### config.mk
export PLATFORM = ihp-sg13g2
export DESIGN_NAME = word_splitter_stream
export DESIGN_NICKNAME = d
export VERILOG_FILES = /design/src/rtl/splitter_pkg.sv /design/src/rtl/chunk_ext.sv /design/src/rtl/word_splitter_stream.sv
export SDC_FILE = /design/constraint.sdc
export NUM_CORES = 1
export LEC_CHECK = 0
export BUFFER_PORTS_ARGS = -buffer_cell sg13g2_buf_2
export CAP_MARGIN = 15
export CELL_PAD_IN_SITES_DETAIL_PLACEMENT = 0
export CELL_PAD_IN_SITES_GLOBAL_PLACEMENT = 2
export CORE_UTILIZATION = 40
export CTS_CLUSTER_DIAMETER = 50
export DETAILED_ROUTE_END_ITERATION = 7
export HOLD_SLACK_MARGIN = 0.02
export PLACE_DENSITY = 0.95
export SLEW_MARGIN = 20
export SYNTH_ARGS = -nofsm -noshare
export SYNTH_HDL_FRONTEND = slang
export SYNTH_SLANG_ARGS = --single-unit
### constraint.sdc
create_clock -name clk -period 2.2 [get_ports clk]
set_input_delay 0.44 -clock clk [delete_from_list [all_inputs] [get_ports clk]]
set_output_delay 0.44 -clock clk [all_outputs]
set_load 0.1 [all_outputs]
### src/rtl/splitter_pkg.sv
// Shared types and sizing helpers for the word splitter stream.
package splitter_pkg;

    typedef enum logic {
        IDLE = 1'b0,
        SEND = 1'b1
    } state_e;

    function automatic int chunks(input int in_w, input int chunk_w);
        return in_w / chunk_w;
    endfunction

    // A single-chunk word still gets a one-bit index port.
    function automatic int idx_w(input int n);
        return (n > 1) ? $clog2(n) : 1;
    endfunction

endpackage

### src/rtl/chunk_ext.sv
// Combinational CHUNK_W -> OUT_W extender.
// Zero-extends by default; sign-extends when WORD_SPLITTER_SIGN_EXT_EN is defined.
module chunk_ext #(
    parameter int CHUNK_W = 8,
    parameter int OUT_W   = 16
) (
    input  logic [CHUNK_W-1:0] chunk_in,
    output logic [OUT_W-1:0]   data_out
);

    generate
        if (OUT_W > CHUNK_W) begin : g_pad
`ifdef WORD_SPLITTER_SIGN_EXT_EN
            assign data_out = {{(OUT_W-CHUNK_W){chunk_in[CHUNK_W-1]}}, chunk_in};
`else
            assign data_out = {{(OUT_W-CHUNK_W){1'b0}}, chunk_in};
`endif
        end else begin : g_same
            assign data_out = chunk_in;
        end
    endgenerate

endmodule

### src/rtl/word_splitter_stream.sv
// Splits an IN_W-bit word into CHUNK_W-bit chunks emitted one per cycle on a valid/ready stream.
// Extension mode is chosen in chunk_ext via WORD_SPLITTER_SIGN_EXT_EN.
module word_splitter_stream
    import splitter_pkg::*;
#(
    parameter int IN_W    = 32,
    parameter int CHUNK_W = 8,
    parameter int OUT_W   = 16
) (
    input  logic                                        clk,
    input  logic                                        reset_n,
    input  logic                                        in_valid,
    output logic                                        in_ready,
    input  logic [IN_W-1:0]                             in_data,
    input  logic                                        in_msb_first,
    output logic                                        out_valid,
    input  logic                                        out_ready,
    output logic [OUT_W-1:0]                            out_data,
    output logic [idx_w(chunks(IN_W, CHUNK_W))-1:0]     out_idx,
    output logic                                        out_last
);

    localparam int N  = chunks(IN_W, CHUNK_W);
    localparam int IW = idx_w(N);
    localparam logic [IW-1:0] LAST_IDX = IW'(N - 1);

    state_e            state_q, state_d;
    logic [IN_W-1:0]   word_q, word_d;
    logic              msb_q, msb_d;
    logic [IW-1:0]     count_q, count_d;
    logic              out_valid_q, out_valid_d;
    logic [OUT_W-1:0]  out_data_q, out_data_d;
    logic [IW-1:0]     out_idx_q, out_idx_d;
    logic              out_last_q, out_last_d;

    logic              out_fire;
    logic              in_fire;
    logic [CHUNK_W-1:0] chunk_arr [N];
    logic [CHUNK_W-1:0] chunk_sel;
    logic [OUT_W-1:0]   chunk_wide;

    // Accepting on the last beat keeps the output stream gap-free across words.
    assign out_fire = out_valid_q && out_ready;
    assign in_ready = (state_q == IDLE) || (out_fire && out_last_q);
    assign in_fire  = in_valid && in_ready;

    always_comb begin
        state_d = state_q;
        word_d  = word_q;
        msb_d   = msb_q;
        count_d = count_q;
        if (in_fire) begin
            state_d = SEND;
            word_d  = in_data;
            msb_d   = in_msb_first;
            count_d = '0;
        end else if (out_fire) begin
            if (out_last_q) begin
                state_d = IDLE;
                count_d = '0;
            end else begin
                count_d = count_q + IW'(1);
            end
        end
    end

    generate
        for (genvar gi = 0; gi < N; gi++) begin : g_chunk
            assign chunk_arr[gi] = word_d[gi*CHUNK_W +: CHUNK_W];
        end
    endgenerate

    always_comb begin
        out_idx_d = '0;
        if (state_d == SEND) begin
            out_idx_d = msb_d ? (LAST_IDX - count_d) : count_d;
        end
    end

    assign chunk_sel = chunk_arr[out_idx_d];

    chunk_ext #(
        .CHUNK_W (CHUNK_W),
        .OUT_W   (OUT_W)
    ) u_chunk_ext (
        .chunk_in (chunk_sel),
        .data_out (chunk_wide)
    );

    always_comb begin
        out_valid_d = (state_d == SEND);
        out_data_d  = out_valid_d ? chunk_wide : '0;
        out_last_d  = out_valid_d && (count_d == LAST_IDX);
    end

    // Outputs are registered from next-state values, so backpressure holds them naturally.
    always_ff @(posedge clk or negedge reset_n) begin
        if (!reset_n) begin
            state_q     <= IDLE;
            word_q      <= '0;
            msb_q       <= 1'b0;
            count_q     <= '0;
            out_valid_q <= 1'b0;
            out_data_q  <= '0;
            out_idx_q   <= '0;
            out_last_q  <= 1'b0;
        end else begin
            state_q     <= state_d;
            word_q      <= word_d;
            msb_q       <= msb_d;
            count_q     <= count_d;
            out_valid_q <= out_valid_d;
            out_data_q  <= out_data_d;
            out_idx_q   <= out_idx_d;
            out_last_q  <= out_last_d;
        end
    end

    assign out_valid = out_valid_q;
    assign out_data  = out_data_q;
    assign out_idx   = out_idx_q;
    assign out_last  = out_last_q;

endmodule
# --- After elaboration in Yosys (flattened, before gate mapping) ---
# Cells that the tools add are included.
classes:
  n_addsub: 2
  order_cmp: 1
  n_eq_ne: 1
  mux: 14
  bitwise_logic: 2
  reduce_logical: 5
op_table:
  columns: ["operator", "count"]
  rows:
  - ["two-way mux 32 bit", 1]
  - ["two-way mux 8 bit", 3]
  - ["binary-select mux 8 bit (select 2 bit)", 1]
  - ["two-way mux 2 bit", 5]
  - ["logical AND 1 bit", 4]
  - ["two-way mux 1 bit", 4]
  - ["greater-or-equal comparator 3 bit (second input constant)", 1]
  - ["NOT 2 -> 3 bit", 1]
  - ["adder 2 x 1 -> 2 bit (second input constant)", 1]
  - ["== test 2 bit (second input constant)", 1]
  - ["subtractor 2 bit (first input constant)", 1]
  - ["logical OR 1 bit", 1]
  - ["NOT 1 bit", 1]
totals:
  register_bits: 47
  word_cells: 32

# --- Longest topological paths before layout ---
# Gate-level depths: netlist of the first run.
depth:
  word_depth: 13
  mapped_depth: 9

# --- Hierarchy ---
# A second synthesis of the first run with hierarchy kept.
unflattened:
  cells_unflattened: 176
  area_unflattened_um2: 4358.2
by_module_without_submodules:
  columns: ["module", "n_inst", "cells_per_inst", "area_per_inst_um2"]
  rows:
  - ["word_splitter_stream", 1, 159, 4234.8]
  - ["chunk_ext", 1, 17, 123.4]

# --- Least setup slack after synthesis of the first run ---
# Ideal clock, no wire load.
synth_path:
  path_kind: "register -> output"
  from: "register out_valid_q (netlist: out_valid)"
  to: "output port in_ready"
  arrival_ps: 1114
  required_ps: 1760
  path_slack_ps: 646
  stages_incl_launch_ff: 3
  cell_sequence: "dfrbpq_1 > buf_8 > nand2_1"
synth_between:
  elab_chain_len: 3
synth_rtl:
  columns: ["item", "line_no", "text"]
  rows:
  - ["start: declaration", "word_splitter_stream.sv:31", "logic out_valid_q, out_valid_d;"]
  - ["start signal: assignment", "word_splitter_stream.sv:112", "out_valid_q <= out_valid_d;"]
  - ["logical AND 1 bit", "word_splitter_stream.sv:43", "assign out_fire = out_valid_q && out_ready;"]
  - ["logical AND 1 bit", "word_splitter_stream.sv:44", "assign in_ready = (state_q == IDLE) || (out_fire && out_last_q);"]
  - ["logical OR 1 bit *", "word_splitter_stream.sv:44", null]
  - ["end: declaration", "word_splitter_stream.sv:13", "output logic in_ready,"]
# Mark *: on every way between the ends. The rest lies on a longest branch, timed or not.

# --- Worst setup path in the final report of the first run ---
layout_path:
  from: "input port out_ready"
  to: "register out_data_q[1] (netlist: out_data[1])"
layout_between:
  elab_chain_len: 13
layout_rtl:
  columns: ["item", "line_no", "text"]
  rows:
  - ["start: declaration", "word_splitter_stream.sv:17", "input logic out_ready,"]
  - ["logical AND 1 bit *", "word_splitter_stream.sv:43", null]
  - ["logical AND 1 bit", "word_splitter_stream.sv:44", null]
  - ["logical OR 1 bit", "word_splitter_stream.sv:44", null]
  - ["logical AND 1 bit", "word_splitter_stream.sv:45", "assign in_fire = in_valid && in_ready;"]
  - ["two-way mux 2 bit", "word_splitter_stream.sv:52", "if (in_fire) begin"]
  - ["subtractor 2 bit", "word_splitter_stream.sv:76", "out_idx_d = msb_d ? (LAST_IDX - count_d) : count_d;"]
  - ["two-way mux 2 bit", "word_splitter_stream.sv:76", null]
  - ["two-way mux 2 bit", "word_splitter_stream.sv:75", "if (state_d == SEND) begin"]
  - ["NOT 2 -> 3 bit (implied by the code)", "word_splitter_stream.sv:80", "assign chunk_sel = chunk_arr[out_idx_d];"]
  - ["binary-select mux 8 bit (select 2 bit)", "word_splitter_stream.sv:80", null]
  - ["two-way mux 8 bit (implied by the code) (2 in series)", "word_splitter_stream.sv:80", null]
  - ["two-way mux 8 bit *", "word_splitter_stream.sv:92", "out_data_d = out_valid_d ? chunk_wide : '0;"]
  - ["via out_data_d[1]", "word_splitter_stream.sv:32", "logic [OUT_W-1:0] out_data_q, out_data_d;"]
  - ["end signal: assignment", "word_splitter_stream.sv:113", "out_data_q <= out_data_d;"]
  - ["end: declaration", "word_splitter_stream.sv:32", null]
# The timed path passes the listed nets; every way through them passes the cells marked *. The select of a mux whose other input is x is not followed.

==> results of run 1 <==
cell usage in the layout (no fill, tap or decap):
cell	n
a21o_1	11
a21oi_1	8
a21oi_2	3
a22oi_1	2
and2_1	2
and3_1	1
and4_1	1
buf_1	17
buf_2	49
buf_4	9
dfrbpq_1	47
inv_1	7
mux2_1	39
mux2_2	4
nand2_1	5
nand2_2	2
nand2b_1	2
nand3_1	2
nand3b_1	2
nand4_1	1
nor2_1	3
nor2_2	1
nor2b_1	2
nor3_1	8
nor4_1	5
nor4_2	3
o21ai_1	2
or2_1	1
tielo	8
metal layers:
layer   part of all wire [%]  up-vias  global-route usage [%]
Metal1                     -      797                       -
Metal2                    60      632                    14.0
Metal3                    40        0                    7.88
Metal4                     0        0                       0
Metal5                     0        -                       0
cells by family after synthesis:
| group | synth area share [%] |
|---|---|
| flops | 56.4 |
| compound gates | 7.24 |
| other cells | 0.178 |
| simple gates | 10.5 |
| buf+inv | 6.40 |
| mux | 19.3 |
state kept, by name, summed over array words and instances (netlist names):
name,count
count_q,2
word_q,32
out_data,8
out_idx,2
out_last,1
msb_q,1
out_valid,1
per-stage QoR:
stage	cells	hold slack (ns)	instance area, um2	utilization, %	worst slack, ns
after floorplan	189	0.293	4130	-	0.646
after global placement	237	0.312	4470	45.4	0.456
after detailed placement	237	0.312	4470	45.4	0.419
after CTS	247	0.326	4610	46.7	0.649
after global routing	247	0.338	4610	46.7	0.551
final	247	0.324	4610	46.7	0.668
synthesized netlist by cell type:
master and number:
nand2b_1 2, and4_1 1, and2_1 2, buf_4 2, nand4_1 1, buf_2 1
nor3_1 8, nand2_1 5, buf_1 10, nor4_1 5, nor2b_1 2, mux2_2 4
nor2_2 1, a22oi_1 2, mux2_1 39, inv_1 6, nor2_1 3, nor4_2 3
dfrbpq_1 47, nand2_2 2, a21oi_1 8, nand3b_1 2, buf_8 5, a21oi_2 3
or2_1 1, a21o_1 11, nand3_1 2, o21ai_1 2, and3_1 1, tielo 1
where the power goes:
part           internal, mW  switching (mW)
clock network         0.152           0.175
registers              1.76          0.0959
logic                 0.635           0.926
cell type report:
type / count / area, um2
inverters: 6 / 32.7
clock inverters: 1 / 5.44
repair buffers: 66 / 568
flip-flops and latches: 47 / 2300
tie cells: 8 / 58.1
fillers: 586 / 5250
multi-input cells: 110 / 1510
clock buffers: 9 / 131
worst min path at each step:
stage | from | endpoint | cells after the start | slack (ns)
3_5_place_dp | word_q[23]$_DFF_PN0_ | word_q[23]$_DFF_PN0_ | 1 | 0.31
5_1_grt | word_q[4]$_DFF_PN0_ | word_q[4]$_DFF_PN0_ | 1 | 0.34
4_1_cts | word_q[23]$_DFF_PN0_ | word_q[23]$_DFF_PN0_ | 1 | 0.33
6_report | word_q[28]$_DFF_PN0_ | word_q[28]$_DFF_PN0_ | 1 | 0.32
3_3_place_gp | word_q[23]$_DFF_PN0_ | word_q[23]$_DFF_PN0_ | 1 | 0.31
2_1_floorplan | count_q[1]$_DFF_PN0_ | out_last$_DFF_PN0_ | 1 | 0.29
==> impl_metrics.yaml, run 1 <==
routing:
  viasPerCell: 5.79
  routedWlPerCell_um: 28.5
  wl_metal3_um: 2830
  drc: 0
  dr.pass1.iters: 4
  wl_metal4_um: 0
  drt_iter0_drc: 51
  drt_wl_total_um: 7040
  metal2Wirelength_um: 4210
  via_count: 1429
  ant_nets: 0
critical_path:
  cp_cell_sequence: "buf_2, buf_1, and2_1, a22oi_1, nand4_1, nand2_2, buf_1, mux2_1, a21o_1"
  rr_startpoint: "out_valid$_DFF_PN0_"
  critPathMaxFanout: 8
  arrival_ns: 1.65
  reg2reg_slack_ns: 0.68
  cp_slowest_cell: "nand4_1"
  startpoint: "out_ready"
  crit_top_cell: "buf_1"
  crit_path_end: "out_data[1]$_DFF_PN0_"
  crit_path_start_kind: "input port"
  regToRegEndpoint: "out_data[1]$_DFF_PN0_"
  cp-end-kind: "flip-flop"
  cp.required_ns: 2.32
  crit_family: "simple AND/OR/NAND/NOR gates"
  max_stage_delay_ns: 0.20
  reg2regPathDepth: 8
  worstSetupPathType: "in -> reg"
  critPathBufInv: 3
  crit_cells: 9
synthesis:
  synth-seq-area-share_pct: 56.4
  yosys-top-cells-area: "dfrbpq_1 56%, mux2_1 17%, a21o_1 3.4%, buf_8 2.9%, mux2_2 2.0%"
  yosysWarnings: 1
  ys_types: 30
  postSynthAreaPerCell_um2: 22.4
  synth_cells: 182
  synth_top_area_share_pct: 56.4
  ys_ff_latch: 47
  netlist_area_um2: 4080
  yosysTopAreaCell: "dfrbpq_1"
final_layout:
  area_delta_synth_final_pct: 12.9
  n_antenna_cell: 0
  drive_gt1_share_pct: 28.7
  final_nets: 285
floorplan:
  core_region_area_um2: 9860
  initial_core_util_pct: 41.4
  row_count: 26
  die_area_um2: 18500
  tap_cells: 0
  ios: 58
  dieHeight_um: 136
  dieWidth_um: 136
timing:
  tns_ns: 0
  min_period_ns: 1.53
  drv_fanout: 0
  worstMarginPinSlew_ns: 0.226
  timing.final.crit_share_pct: 69.6
  finClkSkew_ns: 0.00356
  finalHoldViolCount: 0
  rsz0062_at_grt: "no"
  fmaxAchievable_mhz: 653
  slew_violations: 0
  max-slew-margin-rel_pct: 91.0
  setup_viol: 0
grt:
  grt_pass1_wl_um: 10500
  first_global_vias: 1583
  grt-ovfl-total: 0
  grt_max_degree: 9
  antenna_found_initial: 0
  track_usage_pct: 5.30
worst_hold_path:
  hold_class: "reg -> reg"
power_and_ir_drop:
  ir_drop_mv: 4.49
  cellPowerDensity_nw_per_um2: 812
  finalPower_mw: 3.74
  power.leakage_nw: 352
job:
  drv_cap: 0
placement:
  dpl.hpwl_um: 5590
  place.gp.congestion: 0.473
  numPortBuffers: 49
clocking:
  clock_path_buffers: 2
  numCtsBuffers: 9
  clkTransAtPathRegs_ns: 0.04
  clkLatencyLatePin_ns: 0.23
  cts_repair_resize_count: 0
  cts_sinks: 47
  htreeDepth: 3
  ctsHoldBuffers: 0
  cts_tree: "built"
  cts_root_buf: "buf_4"
  cts_setup_buffers: 0
status:
  status: "complete, no violations"
Note: power is estimated with default switching activity, not from simulation.
==> run 2, diff against run 1 <==
--- a/config.mk
+++ b/config.mk
@@ -9,11 +9,11 @@
 export CAP_MARGIN = 15
 export CELL_PAD_IN_SITES_DETAIL_PLACEMENT = 0
 export CELL_PAD_IN_SITES_GLOBAL_PLACEMENT = 2
-export CORE_UTILIZATION = 40
+export CORE_UTILIZATION = 38
 export CTS_CLUSTER_DIAMETER = 50
 export DETAILED_ROUTE_END_ITERATION = 7
 export HOLD_SLACK_MARGIN = 0.02
-export PLACE_DENSITY = 0.95
+export PLACE_DENSITY = 0.93
 export SLEW_MARGIN = 20
 export SYNTH_ARGS = -nofsm -noshare
 export SYNTH_HDL_FRONTEND = slang
==> constraint.sdc (replaced) <==
create_clock -name clk -period 1.45 [get_ports clk]
set_input_delay 0.29 -clock clk [delete_from_list [all_inputs] [get_ports clk]]
set_output_delay 0.29 -clock clk [all_outputs]
set_load 0.1 [all_outputs]
==> impl_metrics.yaml, run 2 (synthesis results as in run 1) <==
final_layout:
  area_delta_synth_final_pct: 17.1
  utilization_pct: 45.4
  mostFrequentLayoutCells: "52 x buf_2, 44 x dfrbpq_1, 39 x mux2_1, 23 x buf_1, 11 x a21o_1"
  n_antenna_cell: 0
  design_area_um2: 4780
  largest_reg_flops: 32
  drive_gt1_share_pct: 31.2
  final_nets: 293
  layout_commonest_cell: "buf_2"
  top_register: "word_q"
  final_cells: 260
job:
  drv_cap: 0
floorplan:
  die_area_um2: 19200
  row_count: 27
  initial_core_util_pct: 38.8
  dieHeight_um: 139
  dieWidth_um: 139
  ios: 58
  core_region_area_um2: 10500
  tap_cells: 0
power_and_ir_drop:
  comb_power_share_pct: 42.2
  internal-power_mw: 3.99
  p_clk_share_pct: 9.5
  cellPowerDensity_nw_per_um2: 1220
  switching_share_pct: 31.7
  finalPower_mw: 5.85
  ir_drop_mv: 17.4
  power.leakage_nw: 386
  power_frac_seq_pct: 48.3
  p_sw_mw: 1.85
timing:
  tns_ns: 0
  setup_slack_ns: 0.153
  fmaxAchievable_mhz: 771
  setup_viol: 0
  rsz0062_at_grt: "no"
  fin_hold_ws_ns: 0.261
  finalHoldViolCount: 0
  finClkSkew_ns: 0.00505
  max-slew-margin-rel_pct: 91.3
  worstMarginPinSlew_ns: 0.219
  slew_violations: 0
  timing.final.crit_share_pct: 89.5
  drv_fanout: 0
  min_period_ns: 1.30
clocking:
  cts_root_buf: "buf_4"
  clock_path_buffers: 2
  htreeDepth: 3
  clkTransAtPathRegs_ns: 0.05
  cts_setup_buffers: 0
  cts_sinks: 47
  clkLatencyLatePin_ns: 0.24
  cts_tree: "built"
  numCtsBuffers: 9
  ctsHoldBuffers: 0
critical_path:
  critPathMaxFanout: 5
  arrival_ns: 1.42
  worstSetupPathType: "reg -> reg"
  cp-end-kind: "flip-flop"
  cp.required_ns: 1.57
  reg2regPathDepth: 6
  crit_path_start_kind: "flip-flop"
  reg2reg_slack_ns: 0.15
  crit_top_cell: "a21o_1"
  cp_slowest_cell: "mux2_1"
  max_stage_delay_ns: 0.25
  cp_cell_sequence: "nand3b_1, a21o_1, o21ai_1, mux2_1, nor4_1, a21o_1"
  regToRegEndpoint: "out_data[5]$_DFF_PN0_"
  rr_startpoint: "count_q[1]$_DFF_PN0_"
worst_hold_path:
  min_path_cells: 2
  hp-start: "in_data[4]"
  hold_class: "in -> reg"
  min_to: "word_q[4]$_DFF_PN0_"
placement:
  place.gp.congestion: 0.487
  numPortBuffers: 49
  pre_cts_slack_ns: -0.0123
  dpl.hpwl_um: 5720
  dpl.cell_count: 245
  dpl_cell_area_um2: 4600
routing:
  dr.pass1.iters: 4
  drt_wl_total_um: 7150
  wl_metal3_um: 3150
  metal2Wirelength_um: 3930
  wl_metal4_um: 69
  viasPerCell: 5.83
  ant_nets: 0
  drc: 0
  drt_iter0_drc: 64
  routedWlPerCell_um: 27.5
  via_count: 1515
status:
  status: "complete, no violations"
grt:
  grt_max_degree: 9
  first_global_vias: 1748
  antenna_found_initial: 0
  track_usage_pct: 5.37
  grt-ovfl-total: 0
  grt_pass1_wl_um: 11300
## run 2: changes by cell type in the layout (fill, tap and decap cells not counted), sizes merged
cell  change
buf      +13
## run 2: routing by layer
metal	vias up	global-route usage [%]	share of wire, %
Metal5	-	0	0
Metal4	0	0	0.97
Metal3	12	8.45	44
Metal2	682	13.7	55
Metal1	821	-	-
## run 2: power by group through the flow
stage | Sequential (mW) | Clock (mW) | Combinational, mW
6_report | 2.82 | 0.557 | 2.47
3_5_place_dp | 2.85 | 0 | 2.47
2_1_floorplan | 3.32 | 0 | 1.50
4_1_cts | 2.83 | 0.574 | 2.49
5_1_grt | 2.86 | 0.627 | 2.65
3_3_place_gp | 2.84 | 0 | 2.43
## run 2: repair_timing
| item | in CTS | in global routing |
|---|---|---|
| endpoints found under the setup margin | 0 | 1 |
| endpoints found under the hold margin | 0 | 0 |
| gates resized for setup | 0 | 1 |
## run 2: critical path, delay by kind of cell (launching register included)
kind | cells | cell delay, ns
simple gates | 2 | 0.32
compound gates | 3 | 0.39
mux | 1 | 0.25
flops | 1 | 0.22
## run 2: worst max-delay path by stage
stage	startpoint	to	slack (ns)	depth (start not counted)
6_report	count_q[1]$_DFF_PN0_	out_data[5]$_DFF_PN0_	0.15	6
5_1_grt	out_valid$_DFF_PN0_	out_data[6]$_DFF_PN0_	0.04	7
4_1_cts	count_q[0]$_DFF_PN0_	out_data[5]$_DFF_PN0_	0.10	6
3_5_place_dp	out_ready	out_data[5]$_DFF_PN0_	-0.01	7
3_3_place_gp	out_ready	out_data[5]$_DFF_PN0_	0.02	7
2_1_floorplan	out_valid$_DFF_PN0_	out_data[0]$_DFF_PN0_	0.13	8
## run 2: layout make-up
type / instances / area, um2
Multi-Input combinational cell: 110 / 1510
Clock buffer: 14 / 167
Timing Repair Buffer: 74 / 697
Fill cell: 628 / 5750
Sequential cell: 47 / 2310
Inverter: 6 / 32.7
Tie cell: 8 / 58.1
Clock inverter: 1 / 5.44
==> run 3, diff against run 2 <==
--- a/config.mk
+++ b/config.mk
@@ -6,15 +6,15 @@
 export NUM_CORES = 1
 export LEC_CHECK = 0
 export BUFFER_PORTS_ARGS = -buffer_cell sg13g2_buf_2
-export CAP_MARGIN = 15
 export CELL_PAD_IN_SITES_DETAIL_PLACEMENT = 0
 export CELL_PAD_IN_SITES_GLOBAL_PLACEMENT = 2
-export CORE_UTILIZATION = 38
+export CORE_UTILIZATION = 39
 export CTS_CLUSTER_DIAMETER = 50
 export DETAILED_ROUTE_END_ITERATION = 7
 export HOLD_SLACK_MARGIN = 0.02
-export PLACE_DENSITY = 0.93
+export PLACE_DENSITY = 0.92
 export SLEW_MARGIN = 20
 export SYNTH_ARGS = -nofsm -noshare
 export SYNTH_HDL_FRONTEND = slang
+export SYNTH_HIERARCHICAL = 1
 export SYNTH_SLANG_ARGS = --single-unit
==> impl_metrics.yaml, run 3 <==
status:
  status: "complete, no violations"
synthesis:
  ys.flop_type: "dfrbpq_1"
  postSynthAreaPerCell_um2: 24.8
  synth.most_common_cell: "mux2_1"
  synthTopCellsByCount: "57 x mux2_1, 55 x dfrbpq_1, 18 x and2_1, 18 x buf_1, 5 x nand2_1"
  synth-seq-area-share_pct: 61.8
  ys_types: 22
  ys_ff_latch: 55
  synth_comb_area_leader: "multiplexers"
  yosysTopAreaCell: "dfrbpq_1"
  synthMuxAreaShare_pct: 24.2
  yosys-top-cells-area: "dfrbpq_1 62%, mux2_1 24%, and2_1 3.7%, buf_1 3.0%, buf_16 1.0%"
  yosysWarnings: 4
  synth_compound_area_share_pct: 1.50
  synth_top_area_share_pct: 61.8
  synth_cells: 176
  synth_xor_area_share_pct: 0.333
  netlist_area_um2: 4360
  synth-simple-area-share_pct: 6.12
placement:
  pre_cts_slack_ns: -0.0864
  dpl_cell_area_um2: 4990
  dpl.cell_count: 250
  numPortBuffers: 57
  dpl.hpwl_um: 5310
  place.gp.congestion: 0.484
clocking:
  clkTransAtPathRegs_ns: 0.05
  htreeDepth: 3
  clkLatencyLatePin_ns: 0.24
  numCtsBuffers: 9
  cts_sinks: 55
  ctsHoldBuffers: 0
  cts_root_buf: "buf_4"
  clock_path_buffers: 2
  cts_tree: "built"
routing:
  drc: 0
  ant_nets: 0
  drt_wl_total_um: 6840
  drt_iter0_drc: 54
  dr.pass1.iters: 4
  viasPerCell: 5.18
  routedWlPerCell_um: 25.4
  via_count: 1394
floorplan:
  tap_cells: 0
  ios: 58
  dieWidth_um: 141
  dieHeight_um: 141
  initial_core_util_pct: 40.6
  die_area_um2: 19800
  row_count: 27
  core_region_area_um2: 10700
timing:
  setup_slack_ns: 0.114
  finalHoldViolCount: 0
  finClkSkew_ns: 0.00550
  setup_viol: 0
  max-slew-margin-rel_pct: 90.8
  fmaxAchievable_mhz: 748
  fin_hold_ws_ns: 0.259
  worstMarginPinSlew_ns: 0.231
  rsz0062_at_grt: "no"
  min_period_ns: 1.34
  slew_violations: 0
  drv_fanout: 0
  tns_ns: 0
  timing.final.crit_share_pct: 92.2
worst_hold_path:
  min_path_cells: 2
  hold_class: "in -> reg"
  min_to: "word_q[0]$_DFF_PN0_"
  hp-start: "in_data[0]"
grt:
  grt-ovfl-total: 0
  antenna_found_initial: 0
  grt_max_degree: 9
  track_usage_pct: 4.91
  grt_pass1_wl_um: 10500
  first_global_vias: 1581
critical_path:
  reg2reg_slack_ns: 0.11
  worstSetupPathType: "reg -> reg"
  rr_startpoint: "out_last$_DFF_PN0_"
  crit_path_start_kind: "flip-flop"
  reg2regPathDepth: 9
  cp.required_ns: 1.58
  critPathMaxFanout: 5
  cp-end-kind: "flip-flop"
  regToRegEndpoint: "out_data[3]$_DFF_PN0_"
  arrival_ns: 1.46
final_layout:
  utilization_pct: 48.5
  final_cells: 269
  regArea_um2: 2700
  top_register: "word_q"
  mostFrequentLayoutCells: "63 x buf_2, 57 x mux2_1, 53 x dfrbpq_1, 32 x buf_1, 18 x and2_1"
  drive_gt1_share_pct: 32.0
  nFillCells: 615
  largest_reg_flops: 32
  multi_input_area_um2: 1400
  area_delta_synth_final_pct: 19.5
  design_area_um2: 5210
  layout_commonest_cell: "buf_2"
  n_antenna_cell: 0
  final_nets: 301
power_and_ir_drop:
  cellPowerDensity_nw_per_um2: 1310
  power.leakage_nw: 377
  finalPower_mw: 6.83
  ir_drop_mv: 10.1
job:
  drv_cap: 0
-- run 3: cell count changes after synthesis, sizes merged, moves of 3 or more --
| cell | change |
|---|---|
| inv | -4 |
| mux2 | +15 |
| and2 | +17 |
| a21o | -11 |
| dlygate4sd1 | +3 |
| nor2 | -3 |
| nor4 | -8 |
| dfrbpq | +8 |
| nor3 | -7 |
| a21oi | -8 |
-- run 3: power breakdown --
part	internal, mW	total [mW]	switching [mW]
Combinational	1.60	3.08	1.48
Clock	0.277	0.602	0.324
Sequential	3.02	3.15	0.126
-- run 3: cell type report --
type / count / area share [%]
clock buffer: 15 / 3.34
clock inverter: 1 / 0.105
inverter: 2 / 0.244
multi-input combinational: 95 / 27.0
sequential: 55 / 51.8
tie: 8 / 1.11
timing repair buffer: 93 / 16.4
-- run 3: repair_timing --
action                                  CTS  global route
endpoints found under the setup margin    0             8
setup buffers                             0             3
gates resized for setup                   0             4
-- run 3: worst max-delay path by stage --
stage                        startpoint  depth (start not counted)                     to  slack [ns]
detailed placement            out_ready                          9  out_data[2]$_DFF_PN0_       -0.09
CTS                  out_last$_DFF_PN0_                          9  out_data[7]$_DFF_PN0_        0.05
global route         out_last$_DFF_PN0_                         10  out_data[2]$_DFF_PN0_       0.007
finish               out_last$_DFF_PN0_                          9  out_data[3]$_DFF_PN0_        0.11
floorplan           out_valid$_DFF_PN0_                          9  out_data[0]$_DFF_PN0_       -0.19
global placement              out_ready                          9  out_data[3]$_DFF_PN0_       -0.08
-- run 3: logic make-up after synthesis --
kind of cell,Yosys count
AND/OR/NAND/NOR,30
multiplexers,58
buffers and inverters,25
AO/OA/AOI/OAI,6
other,1
XOR/XNOR,1
flip-flops,55
-- run 3: worst max-delay path: stages, from the launching register on --
cell,delay (ns)
dfrbpq_2,0.20
nand2_2,0.06
a21oi_2,0.08
mux2_2,0.19
xor2_1,0.09
and2_2,0.15
buf_1,0.10
mux2_1,0.16
mux2_1,0.11
and2_1,0.07
-- run 3: metal layers --
layer / routed length, um / GRT usage, % / vias to the layer above
Metal5: 0 / 0 / -
Metal4: 1 / 0 / 0
Metal3: 2890 / 7.60 / 2
Metal2: 3950 / 12.6 / 593
Metal1: - / - / 799
